--- src/rtl/status_branch_unit_pkg.sv ---
// Shared definitions for the status/branch unit: condition codes, flag
// bit positions within the {Z,V,N} triple, and the handshake FSM encoding.
package status_branch_unit_pkg;

    // Branch condition codes; 101..111 are reserved
    localparam logic [2:0] COND_B   = 3'b000;
    localparam logic [2:0] COND_BEQ = 3'b001;
    localparam logic [2:0] COND_BNE = 3'b010;
    localparam logic [2:0] COND_BLT = 3'b011;
    localparam logic [2:0] COND_BLE = 3'b100;

    // Bit positions inside the status triple {Z,V,N}
    localparam int unsigned FLG_Z = 2;
    localparam int unsigned FLG_V = 1;
    localparam int unsigned FLG_N = 0;

    // Request FSM; the unused code 2'b11 falls back to IDLE
    typedef enum logic [1:0] {
        ST_IDLE = 2'b00,
        ST_EVAL = 2'b01,
        ST_RESP = 2'b10
    } sbu_state_t;

endpackage

--- src/rtl/status_branch_unit_cond_eval.sv ---
// Combinational branch-condition evaluator: maps a condition code and the
// {Z,V,N} flags to taken/not-taken, flagging reserved codes.
module branch_cond_eval
    import status_branch_unit_pkg::*;
(
    input  logic [2:0] cond,
    input  logic [2:0] flags,
    output logic       taken,
    output logic       err
);

    logic z;
    logic v;
    logic n;

    assign z = flags[FLG_Z];
    assign v = flags[FLG_V];
    assign n = flags[FLG_N];

    // Decode condition; reserved codes never branch and raise err
    always_comb begin
        taken = 1'b0;
        err   = 1'b0;
        case (cond)
            COND_B:   taken = 1'b1;
            COND_BEQ: taken = z;
            COND_BNE: taken = ~z;
            COND_BLT: taken = n ^ v;
            COND_BLE: taken = (n ^ v) | z;
            default:  err   = 1'b1;
        endcase
    end

endmodule

--- src/rtl/status_branch_unit.sv ---
// Status register plus branch resolution unit. Captures ALU flags, accepts
// branch requests over a req/ack handshake and returns taken/err/next-PC
// two cycles after acceptance.
module status_branch_unit
    import status_branch_unit_pkg::*;
#(
    parameter int PC_W  = 9,
    parameter int IMM_W = 8
) (
    input  logic             clk,
    input  logic             reset_n,
    input  logic [2:0]       alu_z,
    input  logic             loads,
    input  logic             br_req,
    input  logic [2:0]       br_cond,
    input  logic [IMM_W-1:0] br_imm,
    input  logic [PC_W-1:0]  pc,
    output logic             busy,
    output logic             br_ack,
    output logic             br_taken,
    output logic             br_err,
    output logic [PC_W-1:0]  pc_next,
    output logic [2:0]       status
);

    sbu_state_t       state;
    sbu_state_t       state_nxt;
    logic             accept;

    logic [2:0]       cond_lat;
    logic [IMM_W-1:0] imm_lat;
    logic [PC_W-1:0]  pc_lat;

    logic             eval_taken;
    logic             eval_err;
    logic [PC_W-1:0]  imm_ext;
    logic [PC_W-1:0]  pc_seq;
    logic [PC_W-1:0]  pc_tgt;

    // Flag register: independent of the FSM, updated whenever loads is high
    always_ff @(posedge clk or negedge reset_n) begin
        if (!reset_n) begin
            status <= '0;
        end else if (loads) begin
            status <= alu_z;
        end
    end

    // FSM state register
    always_ff @(posedge clk or negedge reset_n) begin
        if (!reset_n) begin
            state <= ST_IDLE;
        end else begin
            state <= state_nxt;
        end
    end

    // Next-state and handshake outputs; requests while busy are ignored
    always_comb begin
        state_nxt = ST_IDLE;
        accept    = 1'b0;
        busy      = 1'b0;
        br_ack    = 1'b0;
        case (state)
            ST_IDLE: begin
                if (br_req) begin
                    accept    = 1'b1;
                    state_nxt = ST_EVAL;
                end
            end
            ST_EVAL: begin
                busy      = 1'b1;
                state_nxt = ST_RESP;
            end
            ST_RESP: begin
                busy      = 1'b1;
                br_ack    = 1'b1;
                state_nxt = ST_IDLE;
            end
            default: state_nxt = ST_IDLE;
        endcase
    end

    // Request operands are sampled only on the accepting edge
    always_ff @(posedge clk or negedge reset_n) begin
        if (!reset_n) begin
            cond_lat <= '0;
            imm_lat  <= '0;
            pc_lat   <= '0;
        end else if (accept) begin
            cond_lat <= br_cond;
            imm_lat  <= br_imm;
            pc_lat   <= pc;
        end
    end

    // Evaluation reads the status register during EVAL, so a load on the
    // accepting edge is seen while a load during EVAL lands too late
    branch_cond_eval u_cond_eval (
        .cond  (cond_lat),
        .flags (status),
        .taken (eval_taken),
        .err   (eval_err)
    );

    if (IMM_W < PC_W) begin : g_imm_sext
        assign imm_ext = {{(PC_W-IMM_W){imm_lat[IMM_W-1]}}, imm_lat};
    end else begin : g_imm_trunc
        assign imm_ext = imm_lat[PC_W-1:0];
    end

    assign pc_seq = pc_lat + PC_W'(1);
    assign pc_tgt = pc_seq + imm_ext;

    // Result registers: written at the end of EVAL, held until the next one
    always_ff @(posedge clk or negedge reset_n) begin
        if (!reset_n) begin
            br_taken <= 1'b0;
            br_err   <= 1'b0;
            pc_next  <= '0;
        end else if (state == ST_EVAL) begin
            br_taken <= eval_taken;
            br_err   <= eval_err;
            pc_next  <= eval_taken ? pc_tgt : pc_seq;
        end
    end

endmodule

--- config.mk ---
export PLATFORM = asap7
export DESIGN_NAME = status_branch_unit
export DESIGN_NICKNAME = d
export VERILOG_FILES = /design/src/rtl/status_branch_unit_pkg.sv /design/src/rtl/status_branch_unit_cond_eval.sv /design/src/rtl/status_branch_unit.sv
export SDC_FILE = /design/constraint.sdc
export NUM_CORES = 1
export LEC_CHECK = 0
export CORE_ASPECT_RATIO = 0.6
export CORE_MARGIN = 1.5
export CORE_UTILIZATION = 30
export CORNER = TC
export DETAILED_ROUTE_END_ITERATION = 10
export DONT_BUFFER_PORTS = 1
export GPL_TIMING_DRIVEN = 0
export PLACE_DENSITY = 0.58
export SYNTH_ARGS = -nofsm -noshare
export SYNTH_HDL_FRONTEND = slang
export SYNTH_SLANG_ARGS = --single-unit
--- constraint.sdc ---
# times in ps, capacitances in fF
create_clock -name clk -period 1170 [get_ports clk]
set_input_delay 117 -clock clk [delete_from_list [all_inputs] [get_ports clk]]
set_output_delay 117 -clock clk [all_outputs]
set_load 1 [all_outputs]
--- asap7_excerpts/config.mk ---
# Some lines of asap7/config.mk
# A value set with ?= is a default, which the design's own settings replace.
export DONT_USE_CELLS          = *x1p*_ASAP7* *xp*_ASAP7*
export DONT_USE_CELLS          += SDF* ICG*
export PLACE_DENSITY ?= 0.60
export MIN_ROUTING_LAYER       ?= M2
export MIN_CLK_ROUTING_LAYER   ?= M4
export MAX_ROUTING_LAYER       ?= M7
--- asap7_excerpts/tech.lef ---
# Some lines of asap7/lef/asap7_tech_1x_201209.lef
LAYER M1
  TYPE ROUTING ;
  DIRECTION VERTICAL ;
  PITCH 0.036 ;
  WIDTH 0.018 ;
END M1
LAYER M2
  TYPE ROUTING ;
  DIRECTION HORIZONTAL ;
  WIDTH 0.018 ;
  PITCH 0.045 0.036 ;
END M2
LAYER M3
  TYPE ROUTING ;
  DIRECTION VERTICAL ;
  PITCH 0.036 ;
  WIDTH 0.018 ;
END M3
LAYER M4
  TYPE ROUTING ;
  DIRECTION HORIZONTAL ;
  PITCH 0.048 ;
  WIDTH 0.024 ;
END M4
LAYER M5
  TYPE ROUTING ;
  DIRECTION VERTICAL ;
  PITCH 0.048 ;
  WIDTH 0.024 ;
END M5
LAYER M6
  TYPE ROUTING ;
  DIRECTION HORIZONTAL ;
  PITCH 0.064 ;
  WIDTH 0.032 ;
END M6
LAYER M7
  TYPE ROUTING ;
  DIRECTION VERTICAL ;
  PITCH 0.064 ;
  WIDTH 0.032 ;
  TYPE ROUTING ;
  DIRECTION VERTICAL ;
END M7
# Some lines of asap7/lef/asap7sc7p5t_28_R_1x_220121a.lef
SITE asap7sc7p5t
  CLASS CORE ;
  SIZE 0.054 BY 0.270 ;
END asap7sc7p5t
--- asap7_excerpts/setRC.tcl ---
# Some lines of asap7/setRC.tcl
# kohm/um and fF/um, for estimates until the routed wires are extracted.
set_layer_rc -layer M2 -resistance 4.62311E-02 -capacitance 1.84542E-01
set_layer_rc -layer M3 -resistance 3.63251E-02 -capacitance 1.53955E-01
set_layer_rc -layer M4 -resistance 2.03083E-02 -capacitance 1.89434E-01
set_layer_rc -layer M5 -resistance 1.93005E-02 -capacitance 1.71593E-01
set_layer_rc -layer M6 -resistance 1.18619E-02 -capacitance 1.76146E-01
set_layer_rc -layer M7 -resistance 1.25311E-02 -capacitance 1.47030E-01
set_wire_rc -signal -resistance 3.23151E-02 -capacitance 1.73323E-01
set_wire_rc -clock -resistance 5.13971E-02 -capacitance 1.44549E-01
--- asap7_excerpts/cells.lib ---
/* Parts of the Liberty data used for synthesis and timing (excerpt, values as in the source).
   Cells: for some kinds of gate, the type with the most instances after synthesis (run 1). It also
   covers part of the worst setup path after synthesis (run 1). Some of that path's arcs have their
   delay table, with only the index points near the path's slews and loads. Of an arc's conditions,
   only those that set its delay on the path are kept. All files have the units and conditions of
   the first. Everything else is left out. */
/* asap7/lib/NLDM/asap7sc7p5t_AO_RVT_TT_nldm_211120.lib.gz */
library (asap7sc7p5t_AO_RVT_TT_nldm_211120) {
  delay_model : table_lookup;
  capacitive_load_unit (1,ff);
  leakage_power_unit : "1pW";
  time_unit : "1ps";
  voltage_unit : "1V";
  nom_temperature : 25;
  nom_voltage : 0.7;
  operating_conditions (PVT_0P7V_25C) {
    process : 1;
    temperature : 25;
    voltage : 0.7;
  }
  lu_table_template (delay_template_7x7_x1) {
    variable_1 : input_net_transition;
    variable_2 : total_output_net_capacitance;
  }
  cell (AO21x1_ASAP7_75t_R) {
    area : 0.08748;
    leakage_power () {
      value : 121.333;
    }
    pin (Y) {
      direction : output;
      function : "(A1 * A2) + (B)";
    }
    pin (A1) {
      direction : input;
      capacitance : 0.556025;
    }
    pin (A2) {
      direction : input;
      capacitance : 0.57002;
    }
    pin (B) {
      direction : input;
      capacitance : 0.570737;
    }
  }
  cell (AOI221x1_ASAP7_75t_R) {
    area : 0.20412;
    pin (Y) {
      direction : output;
      function : "(!A1 * !B1 * !C) + (!A1 * !B2 * !C) + (!A2 * !B1 * !C) + (!A2 * !B2 * !C)";
      timing () {
        related_pin : "C";
        timing_sense : negative_unate;
        timing_type : combinational;
        when : "(A1 * !A2 * B1 * !B2)";
        cell_fall (delay_template_7x7_x1) {
          index_1 ("10, 20");
          index_2 ("0.72, 1.44");
          values ( \
            "11.7023, 15.6095", \
            "15.0035, 18.9365" \
          );
        }
      }
    }
    pin (A1) {
      direction : input;
      capacitance : 0.882277;
    }
    pin (A2) {
      direction : input;
      capacitance : 0.835462;
    }
    pin (B1) {
      direction : input;
      capacitance : 0.88196;
    }
    pin (B2) {
      direction : input;
      capacitance : 0.841105;
    }
    pin (C) {
      direction : input;
      capacitance : 0.869254;
    }
  }
}
/* asap7/lib/NLDM/asap7sc7p5t_INVBUF_RVT_TT_nldm_220122.lib.gz */
library (asap7sc7p5t_INVBUF_RVT_TT_nldm_211120) {
  lu_table_template (delay_template_7x7_x1) {
    variable_1 : input_net_transition;
    variable_2 : total_output_net_capacitance;
  }
  cell (INVx1_ASAP7_75t_R) {
    area : 0.04374;
    leakage_power () {
      value : 51.1588;
    }
    pin (Y) {
      direction : output;
      function : "!A";
      timing () {
        related_pin : "A";
        timing_sense : negative_unate;
        timing_type : combinational;
        cell_rise (delay_template_7x7_x1) {
          index_1 ("40, 80, 160");
          index_2 ("1.44, 2.88");
          values ( \
            "20.6986, 28.2361", \
            "28.1233, 38.7407", \
            "38.3047, 53.061" \
          );
        }
      }
    }
    pin (A) {
      direction : input;
      capacitance : 0.619928;
    }
  }
}
/* asap7/lib/NLDM/asap7sc7p5t_SEQ_RVT_TT_nldm_220123.lib */
library (asap7sc7p5t_SEQ_RVT_TT_nldm_220123) {
  cell (DFFASRHQNx1_ASAP7_75t_R) {
    area : 0.37908;
    leakage_power () {
      value : 288.555;
    }
    pin (QN) {
      direction : output;
      function : "IQN";
    }
    pin (CLK) {
      direction : input;
      capacitance : 0.462899;
    }
    pin (D) {
      direction : input;
      capacitance : 0.561679;
    }
    pin (RESETN) {
      direction : input;
      capacitance : 0.73979;
    }
    pin (SETN) {
      direction : input;
      capacitance : 1.07945;
    }
    ff (IQN,IQNN) {
      clear : "!SETN";
      clocked_on : "CLK";
      next_state : "!D";
      preset : "!RESETN";
    }
  }
}
/* asap7/lib/NLDM/asap7sc7p5t_SIMPLE_RVT_TT_nldm_211120.lib.gz */
library (asap7sc7p5t_SIMPLE_RVT_TT_nldm_211120) {
  lu_table_template (delay_template_7x7_x1) {
    variable_1 : input_net_transition;
    variable_2 : total_output_net_capacitance;
  }
  cell (AND2x2_ASAP7_75t_R) {
    area : 0.08748;
    leakage_power () {
      value : 149.786;
    }
    pin (Y) {
      direction : output;
      function : "(A * B)";
    }
    pin (A) {
      direction : input;
      capacitance : 0.483326;
    }
    pin (B) {
      direction : input;
      capacitance : 0.526322;
    }
  }
  cell (FAx1_ASAP7_75t_R) {
    area : 0.20412;
    pin (CON) {
      direction : output;
      function : "(!A * !B) + (!A * !CI) + (!B * !CI)";
      timing () {
        related_pin : "B";
        timing_sense : negative_unate;
        timing_type : combinational;
        when : "(A * !CI)";
        cell_fall (delay_template_7x7_x1) {
          index_1 ("10, 20, 40");
          index_2 ("2.88, 5.76, 11.52");
          values ( \
            "29.8683, 46.3445, 79.1038", \
            "33.1976, 49.7263, 82.5857", \
            "39.6323, 56.3047, 89.08" \
          );
        }
      }
    }
    pin (SN) {
      direction : output;
      function : "(A * B * !CI) + (A * !B * CI) + (!A * B * CI) + (!A * !B * !CI)";
    }
    pin (A) {
      direction : input;
      capacitance : 1.82696;
    }
    pin (B) {
      direction : input;
      capacitance : 1.99671;
    }
    pin (CI) {
      direction : input;
      capacitance : 1.49446;
    }
  }
  cell (NOR2x1_ASAP7_75t_R) {
    area : 0.08748;
    leakage_power () {
      value : 82.0628;
    }
    pin (Y) {
      direction : output;
      function : "(!A * !B)";
    }
    pin (A) {
      direction : input;
      capacitance : 1.00136;
    }
    pin (B) {
      direction : input;
      capacitance : 1.01718;
    }
  }
  cell (OR3x1_ASAP7_75t_R) {
    area : 0.08748;
    pin (Y) {
      direction : output;
      function : "(A) + (B) + (C)";
      timing () {
        related_pin : "B";
        timing_sense : positive_unate;
        timing_type : combinational;
        cell_fall (delay_template_7x7_x1) {
          index_1 ("20, 40");
          index_2 ("0.72, 1.44");
          values ( \
            "30.9661, 34.5532", \
            "35.4464, 39.0772" \
          );
        }
      }
    }
    pin (A) {
      direction : input;
      capacitance : 0.591509;
    }
    pin (B) {
      direction : input;
      capacitance : 0.553062;
    }
    pin (C) {
      direction : input;
      capacitance : 0.553348;
    }
  }
}
The excerpt's cells in the synthesized netlist (run 1).
Instances and area: AO21x1 (number 37, total area 3.237 µm²); DFFASRHQNx1 (number 36, total area 13.647 µm²); INVx1 (number 30, total area 1.312 µm²); NOR2x1 (number 22, total area 1.925 µm²); AND2x2 (number 18, total area 1.575 µm²); OR3x1 (number 15, total area 1.312 µm²); AOI221x1 (number 5, total area 1.021 µm²); FAx1 (number 2, total area 0.408 µm²); other types (27) (number 110, total area 13.093 µm²); total (number 275, total area 37.529 µm²).

Cell delays on the worst setup path before layout (run 1). OpenSTA, ideal clock, no wires.

Path type: reg-to-reg. Clock arrival at the launching flip-flop: 0.0 ps.

Arcs: DFFASRHQNx1 (arc CLK -> QN, edge in and out rise -> fall, input slew 0.0 ps, fanout 3, load capacitance 1.64 fF, cell delay 57.7 ps, arrival at the output 57.7 ps); BUFx2 (arc A -> Y, edge in and out fall -> fall, input slew 29.2 ps, fanout 10, load capacitance 8.80 fF, cell delay 40.2 ps, arrival at the output 97.9 ps); XOR2x2 (arc A -> Y, edge in and out fall -> rise, input slew 33.8 ps, fanout 2, load capacitance 2.48 fF, cell delay 43.4 ps, arrival at the output 141.3 ps); FAx1 (arc B -> CON, edge in and out rise -> fall, input slew 17.5 ps, fanout 5, load capacitance 3.67 fF, cell delay 36.9 ps, arrival at the output 178.2 ps); INVx1 (arc A -> Y, edge in and out fall -> rise, input slew 58.5 ps, fanout 1, load capacitance 1.49 fF, cell delay 24.5 ps, arrival at the output 202.6 ps); FAx1 (arc CI -> CON, edge in and out rise -> fall, input slew 28.2 ps, fanout 1, load capacitance 0.53 fF, cell delay 19.9 ps, arrival at the output 222.6 ps); BUFx2 (arc A -> Y, edge in and out fall -> fall, input slew 24.0 ps, fanout 7, load capacitance 4.87 fF, cell delay 31.8 ps, arrival at the output 254.3 ps); OR3x1 (arc B -> Y, edge in and out fall -> fall, input slew 21.0 ps, fanout 1, load capacitance 0.40 fF, cell delay 29.6 ps, arrival at the output 283.9 ps); OA211x2 (arc C -> Y, edge in and out fall -> fall, input slew 9.9 ps, fanout 1, load capacitance 0.91 fF, cell delay 37.1 ps, arrival at the output 321.0 ps); AOI211x1 (arc A2 -> Y, edge in and out fall -> rise, input slew 13.8 ps, fanout 2, load capacitance 2.08 fF, cell delay 23.3 ps, arrival at the output 344.3 ps); OA31x2 (arc A2 -> Y, edge in and out rise -> rise, input slew 38.9 ps, fanout 2, load capacitance 1.71 fF, cell delay 37.0 ps, arrival at the output 381.3 ps); AND5x1 (arc E -> Y, edge in and out rise -> rise, input slew 14.9 ps, fanout 1, load capacitance 0.87 fF, cell delay 42.4 ps, arrival at the output 423.8 ps); AOI221x1 (arc C -> Y, edge in and out rise -> fall, input slew 18.3 ps, fanout 1, load capacitance 0.56 fF, cell delay 13.6 ps, arrival at the output 437.3 ps).

Arrival: 437.3 ps. Data required time: 1160.8 ps. Setup slack: 723.4 ps.

==> results.toml, run 1 <==
[run_status]
status = "completed"

[die]
rows = 31
die-area_um2 = 203.4
die_w_um = 17.44
coreArea_um2 = 120.7
ios = 43
die_h_um = 11.66
initial_utilization_pct = 31.10

[sta]
setup_viol = 0
clock-skew-final_ps = 3.969
fin_ws_ps = 685.5
fin_crit_sh_pct = 41.41
fin_tns_setup_ps = 0
drv_slew = 0
worst_pin_slew_ps = 95.75
fmaxAchievable_mhz = 2064
grt_setup_unrepaired = "no"
post-route-min-period_ps = 484.5
relSlewSlack_pct = 70.08
finalHoldViolations = 0

[setup_path]
worst_ep_required_time_ps = 1219
cp_data_arrival_time_ps = 534
startpoint_type = "register"
endpoint_kind = "register"
critPathKind = "reg2reg"
cp_max_fo = 10
reg2reg_slack_ps = 685

[finish]
drive_above_1_share_pct = 27.99
antennaDiodeCount = 0
multi_input_area_um2 = 21.21
fin_cells = 380
seqCellArea_um2 = 13.65
layout.nets = 346
fillers = 606
areaGrowthSynthToFinish_pct = 11.23

[detailed_routing]
vias = 2601
drc = 0
drtIter0Drc = 47
drt-vias-per-instance = 6.845
routed_wl_um = 791
final_antenna_net_count = 0
wl_per_cell_um = 2.082
first_pass_iters = 2

[clock_tree]
htreeDepth = 2
cts_setup_buffers = 0
cts_hold_buf = 0
cts.repair.resized = 0
root_buffer = "BUFx4"
cts_made_buffers = 5
cts_tree = "done"
clk_latency_ps = 57
cts.path.max_buffers = 2
clock-sinks = 36
clkTransAtPathRegs_ps = 26

[grt]
grt_pass1_wl_um = 1219
grt-ovfl-total = 0
first_global_vias = 2218
grt_max_degree = 37
grt.total_usage_pct = 4.797

[synth]
yosys-top-cells-count = "AO21x1, DFFASRHQNx1, INVx1"
ys_seq_elements = 36
synth_area_um2 = 37.53
async_reset_ff_share_pct = 100.0
synth_cell_types = 35
synth_area_leaders = "DFFASRHQNx1, AO21x1, NOR2x1"
ys_warn_count = 1
postSynthCellCount = 275
ys.flop_type = "DFFASRHQNx1"
syn_avg_cell_area_um2 = 0.1365
ys_seq_area_share_pct = 36.36
synth.top_cell.area_share_pct = 36.36
synth_most_common_cell = "AO21x1"
yosysTopAreaCell = "DFFASRHQNx1"

[pwr]
p_per_area_nw_per_um2 = 4250
irDropWorstVdd_mv = 0.8306
leakagePower_nw = 25.83

[placed_design]
place_congestion = 0.5341
dp_slack_ps = 693.2
dp_hpwl_um = 630.1
dp_cells = 372
numPortBuffers = 0

[worst_hold_path]
hold_class = "in2async"

[run]
maxCapViolations = 0
area by class of cell:
cell class                      instances  share of cell area, %
Sequential cell                        36                  32.69
Clock inverter                          2                 0.3842
Buffer                                 16                  3.144
Multi-Input combinational cell        192                  50.82
Clock buffer                            6                  1.711
Tie cell                               36                  3.772
Inverter                               30                  3.144
Tap cell                               62                  4.331
cell families after synthesis:
group / Yosys count / share of synthesized area (%)
xor gates and xnor gates: 14 / 6.022
adders and majority gates: 4 / 1.787
DFF: 36 / 36.36
AOI/OAI and AO/OA: 82 / 25.56
buffers and inverters: 46 / 6.993
and+or+nand+nor: 92 / 23.15
other: 1 / 0.1166
flip-flops by register name, summed over array words and instances, names as in the netlist:
register / cells
br_err: 1
br_taken: 1
cond_lat: 3
imm_lat: 8
pc_lat: 9
pc_next: 9
state: 2
status: 3
final timing paths:
kind / start / to / depth (start not counted)
worst max register to register: pc_lat[0] / pc_next[7] / 12
worst min register to register: pc_next[2] / pc_next[2] / 1
min in group clk: pc_next[2] / pc_next[2] / 1
worst max-delay path: pc_lat[0] / pc_next[7] / 12
worst min-delay path: reset_n / pc_lat[1] / 0
max in group asynchronous: reset_n / pc_next[6] / 0
report_power, final:
group | switching (mW) | internal, mW | leakage, nW
sequential | 0.00716 | 0.0478 | 6.32
combinational | 0.0508 | 0.0460 | 18.4
clock | 0.0135 | 0.0121 | 1.08
total | 0.0715 | 0.106 | 25.8
metrics by stage:
| step | power, mW | instance area [um2] | util, % | hold WS, ps |
|---|---|---|---|---|
| 2_1_floorplan | 0.1428 | 39.06 | - | 56.03 |
| 3_3_place_gp | 0.1526 | 40.87 | 33.86 | 58.71 |
| 3_5_place_dp | 0.1534 | 40.87 | 33.86 | 58.70 |
| 4_1_cts | 0.1785 | 41.74 | 34.59 | 31.54 |
| 5_1_grt | 0.1852 | 41.74 | 34.59 | 29.81 |
| 6_report | 0.1774 | 41.74 | 34.59 | 31.79 |
cells in the final DEF (no fill, tap or decap), types with 3 or more instances in the layout:
cell type,instances
AO21x1,37
DFFASRHQNx1,36
OR2x2,5
OR3x1,15
AOI21x1,4
OR4x1,3
NAND3x1,5
INVx1,30
AOI221x1,5
OAI21x1,5
NOR2x1,22
OA31x2,3
XNOR2x2,11
BUFx2,14
OA211x2,9
OA21x2,11
OR5x1,4
TIEHIx1,36
AND2x2,18
AND3x1,4
BUFx4,5
NAND2x1,13
worst max-delay path: stages (launching register included):
cell,delay (ps)
DFFASRHQNx1,68
BUFx2,43
XOR2x2,46
FAx1,41
INVx1,27
FAx1,21
BUFx2,33
OR3x1,31
OA211x2,37
AOI211x1,26
OA31x2,39
AND5x1,43
AOI221x1,14
per-layer routing:
layer	up-vias	routed length [um]	global-route usage (%)
M6	0	0	0
M7	-	0	0
M3	142	267	6.310
M5	0	25	1.234
M4	23	94	2.926
M2	1452	404	13.46
M1	984	-	-
Power figures use the tool's default switching activity.
==> run 2: changes to the inputs <==
Clock period 1170 ps to 470 ps, I/O delays scaled along.
==> run 2 against run 1 <==
Count of clock-buffer cells in the layout did not move. First-iteration DRC count grew 6.4%. Core utilization is 1.1 points higher. Clock skew decreased by 0.29 ps. Via count increased by 2.5%. Largest cell class unchanged. Highest routed layer unchanged.
==> results.toml, run 2 (synthesis results as in run 1) <==
[pwr]
irDropWorstVdd_mv = 2.065
power_mw = 0.4477
leakagePower_nw = 27.11
p_per_area_nw_per_um2 = 10390

[clock_tree]
clkTransAtPathRegs_ps = 25
cts.repair.resized = 0
clk_latency_ps = 57
clock-sinks = 36
root_buffer = "BUFx4"
cts_tree = "done"
htreeDepth = 2
cts.path.max_buffers = 2
cts_made_buffers = 5

[worst_hold_path]
hold_class = "in2reg"

[setup_path]
cp_data_arrival_time_ps = 502
critPathKind = "reg2reg"
cp_max_fo = 10
worst_ep_required_time_ps = 519
endpoint_kind = "register"
startpoint_type = "register"

[finish]
seqCellArea_um2 = 13.65
final_common_cell = "AO21x1"
final_util_pct = 35.69
fin_cells = 398
mostFrequentLayoutCells = "AO21x1, DFFASRHQNx1, TIEHIx1, BUFx2, INVx1"
antennaDiodeCount = 0
reg_top3 = "pc_lat: 9 flops, pc_next: 9 flops, imm_lat: 8 flops"
fillers = 605
areaGrowthSynthToFinish_pct = 14.76
stdcell_area_um2 = 43.07
multi_input_area_um2 = 21.21
layout.nets = 364
drive_above_1_share_pct = 31.85

[sta]
worst_pin_slew_ps = 164.1
finalHoldViolations = 0
drv_slew = 0
clock-skew-final_ps = 3.682
post-route-min-period_ps = 453.0
relSlewSlack_pct = 48.72
fin_tns_setup_ps = 0
fin_crit_sh_pct = 96.38
setup_viol = 0
grt_setup_unrepaired = "no"
fmaxAchievable_mhz = 2207

[grt]
use_m4_pct = 2.733
grt_pass1_wl_um = 1231
grt_use_m2_pct = 13.50
gr-max-usage-layer = "M2"
grt.total_usage_pct = 4.804
grt-ovfl-total = 0
grt_max_degree = 37
use_m3_pct = 6.460
first_global_vias = 2336

[detailed_routing]
drc = 0
routed_wl_um = 796
vias = 2667
drt-vias-per-instance = 6.701
drtIter0Drc = 50
first_pass_iters = 4
wl_per_cell_um = 2.000
final_antenna_net_count = 0

[placed_design]
dp_hpwl_um = 630.1
dp_cells = 372
numPortBuffers = 0
dpl-instance-area_um2 = 40.87
place_congestion = 0.5341

[die]
die-area_um2 = 203.4
rows = 31
die_h_um = 11.66
initial_utilization_pct = 31.10
die_w_um = 17.44
ios = 43
coreArea_um2 = 120.7

[run]
maxCapViolations = 0

[run_status]
status = "completed"
run 2: stage by stage:
| step | setup WS, ps | hold WS, ps |
|---|---|---|
| 2_1_floorplan | 23.45 | 25.84 |
| 3_3_place_gp | -2.899 | 26.89 |
| 3_5_place_dp | -6.777 | 26.87 |
| 4_1_cts | 17.66 | 5.367 |
| 5_1_grt | 2.432 | 4.547 |
| 6_report | 16.99 | 5.982 |
run 2: worst paths after layout:
kind                            slack (ps)    endpoint  startpoint  cells after the start
worst max-delay path                    17  pc_next[7]   pc_lat[0]                     12
worst min-delay path                     6  imm_lat[3]   br_imm[3]                      2
worst max register to register          17  pc_next[7]   pc_lat[0]                     12
worst min register to register          57  pc_next[2]  pc_next[2]                      1
max in group asynchronous              419    br_taken     reset_n                      1
min in group asynchronous               13   pc_lat[1]     reset_n                      1
run 2: timing repair:
action	CTS	global route
setup endpoints to repair	2	0
hold endpoints to repair	49	0
setup buffers	1	0
hold buffers	17	0
run 2: routing by layer:
metal	routed length [um]	share of wire, %
M4	95	12
M7	0	0
M3	272	34
M6	0	0
M5	25	3.1
M2	403	51
run 2: layout make-up:
type	instances	area share [%]
multi-input combinational	192	49.26
timing repair buffer	18	3.081
clock buffer	6	1.659
inverter	30	3.047
tap	62	4.198
tie	36	3.656
clock inverter	2	0.3724
buffer	16	3.047
sequential	36	31.69
run 2: critical path, stage by stage, from the launching register on:
cell and delay [ps]:
DFFASRHQNx1 68, BUFx2 43, XOR2x2 45, FAx1 21, INVx1 19, FAx1 19, BUFx2 33, OR3x1 31
OA211x2 37, AOI211x1 26, OA31x2 39, AND5x1 43, AOI221x1 14
run 2: where the power goes:
group / internal [mW] / switching, mW / total, mW
logic: 0.118 / 0.129 / 0.247
clock network: 0.0300 / 0.0338 / 0.0639
registers: 0.119 / 0.0178 / 0.137
==> run 3: changes to the inputs <==
Clock period 470 ps to 530 ps, I/O delays scaled along.
==> run 3 against run 2 <==
Register-to-register slack better by 28 ps. Sequential power down 12%. Highest routed layer unchanged. Non-clock buffer count down 1. Design area down 0.20%. Clock skew up 0.16 ps. Power down 12%. Die area unchanged. Critical endpoint unchanged. Worst setup slack better by 28 ps.
==> results.toml, run 3 (synthesis results as in run 1) <==
[sta]
fin_tns_setup_ps = 0
fin_crit_sh_pct = 91.43
fin_ws_ps = 45.43
drv_slew = 0
grt_setup_unrepaired = "no"
finalHoldViolations = 0
setup_viol = 0
worst_pin_slew_ps = 163.2
fmaxAchievable_mhz = 2064
post-route-min-period_ps = 484.6
relSlewSlack_pct = 49.02
clock-skew-final_ps = 3.845

[finish]
final_common_cell = "AO21x1"
fin_cells = 397
antennaDiodeCount = 0
areaGrowthSynthToFinish_pct = 14.53
layout.nets = 363
drive_above_1_share_pct = 31.64
reg_top3 = "pc_lat: 9 flops, pc_next: 9 flops, imm_lat: 8 flops"
final_util_pct = 35.62
mostFrequentLayoutCells = "AO21x1, DFFASRHQNx1, TIEHIx1, BUFx2, INVx1"

[detailed_routing]
drtIter0Drc = 60
routed_wl_um = 795
final_antenna_net_count = 0
vias = 2657
drc = 0
wl_per_cell_um = 2.003
drt-vias-per-instance = 6.693
first_pass_iters = 4

[clock_tree]
cts_tree = "done"
cts_hold_buf = 17
clkTransAtPathRegs_ps = 25
cts.path.max_buffers = 2
clk_latency_ps = 57
root_buffer = "BUFx4"
cts.repair.resized = 0
cts_setup_buffers = 0
clock-sinks = 36
cts_made_buffers = 5
htreeDepth = 2

[pwr]
irDropWorstVdd_mv = 1.828
leakagePower_nw = 26.99
p_per_area_nw_per_um2 = 9206

[setup_path]
worst_ep_required_time_ps = 579
crit_path_top_delay_cell = "DFFASRHQNx1"
startpoint_type = "register"
max_stage_delay_ps = 68
cp_top_family = "compound AO/OA/AOI/OAI gates"
crit_chain = "BUFx2 -> XOR2x2 -> FAx1 -> INVx1 -> FAx1 -> BUFx2 -> OR3x1 -> OA211x2 -> AOI211x1 -> OA31x2 -> AND5x1 -> AOI221x1"
critPathKind = "reg2reg"
cp_num_buf_inv = 3
endpoint_kind = "register"
cp_max_fo = 10
cp_data_arrival_time_ps = 533

[die]
die_w_um = 17.44
die_h_um = 11.66
initial_utilization_pct = 31.10
die-area_um2 = 203.4
rows = 31
ios = 43
coreArea_um2 = 120.7

[grt]
grt_pass1_wl_um = 1231
first_global_vias = 2331
grt-ovfl-total = 0
grt.total_usage_pct = 4.804
grt_max_degree = 37

[run_status]
status = "completed"

[worst_hold_path]
hold_class = "in2reg"

[placed_design]
dp_hpwl_um = 630.1
dp_cells = 372
numPortBuffers = 0
place_congestion = 0.5341
dp_slack_ps = 53.22

[run]
maxCapViolations = 0
-- run 3: cell types whose count changed in the layout (fill, tap and decap cells not counted), sizes merged --
cell  change
BUF       -1
-- run 3: worst paths after layout --
| path | startpoint | end | slack (ps) | depth (start not counted) |
|---|---|---|---|---|
| setup / recovery | pc_lat[0] | pc_next[7] | 45 | 12 |
| setup reg to reg | pc_lat[0] | pc_next[7] | 45 | 12 |
| max in group asynchronous | reset_n | br_err | 474 | 1 |
| hold / removal | br_imm[3] | imm_lat[3] | 12 | 2 |
| hold reg to reg | pc_next[2] | pc_next[2] | 57 | 1 |
| min in group asynchronous | reset_n | pc_lat[1] | 19 | 1 |
-- run 3: metal layers --
metal / GRT usage (%) / vias up / wire length [um]
M2: 13.50 / 1466 / 401
M6: 0 / 0 / 0
M4: 2.733 / 21 / 97
M5: 1.234 / 0 / 25
M1: - / 1019 / -
M7: 0 / - / 0
M3: 6.460 / 151 / 271
-- run 3: per-stage QoR --
stage | total power [mW] | area [um2] | hold WS, ps
detailed placement | 0.3387 | 40.87 | 32.87
finish | 0.3957 | 42.98 | 11.97
global route | 0.4130 | 42.98 | 10.55
floorplan | 0.3151 | 39.06 | 31.84
global placement | 0.3368 | 40.87 | 32.89
CTS | 0.3981 | 42.98 | 11.37
-- run 3: cell type report --
cell class | instances | area [um2]
plain buffers | 16 | 1.312
clock buffers | 6 | 0.7144
clock inverters | 2 | 0.1604
fillers | 604 | 77.70
inverters | 30 | 1.312
multi-input cells | 192 | 21.21
flip-flops and latches | 36 | 13.65
well taps | 62 | 1.808
tie cells | 36 | 1.575
repair buffers | 17 | 1.239
-- run 3: where the power goes --
group	total (mW)	internal, mW	switching [mW]
sequential	0.121	0.106	0.0158
clock	0.0567	0.0266	0.0301
combinational	0.218	0.103	0.114
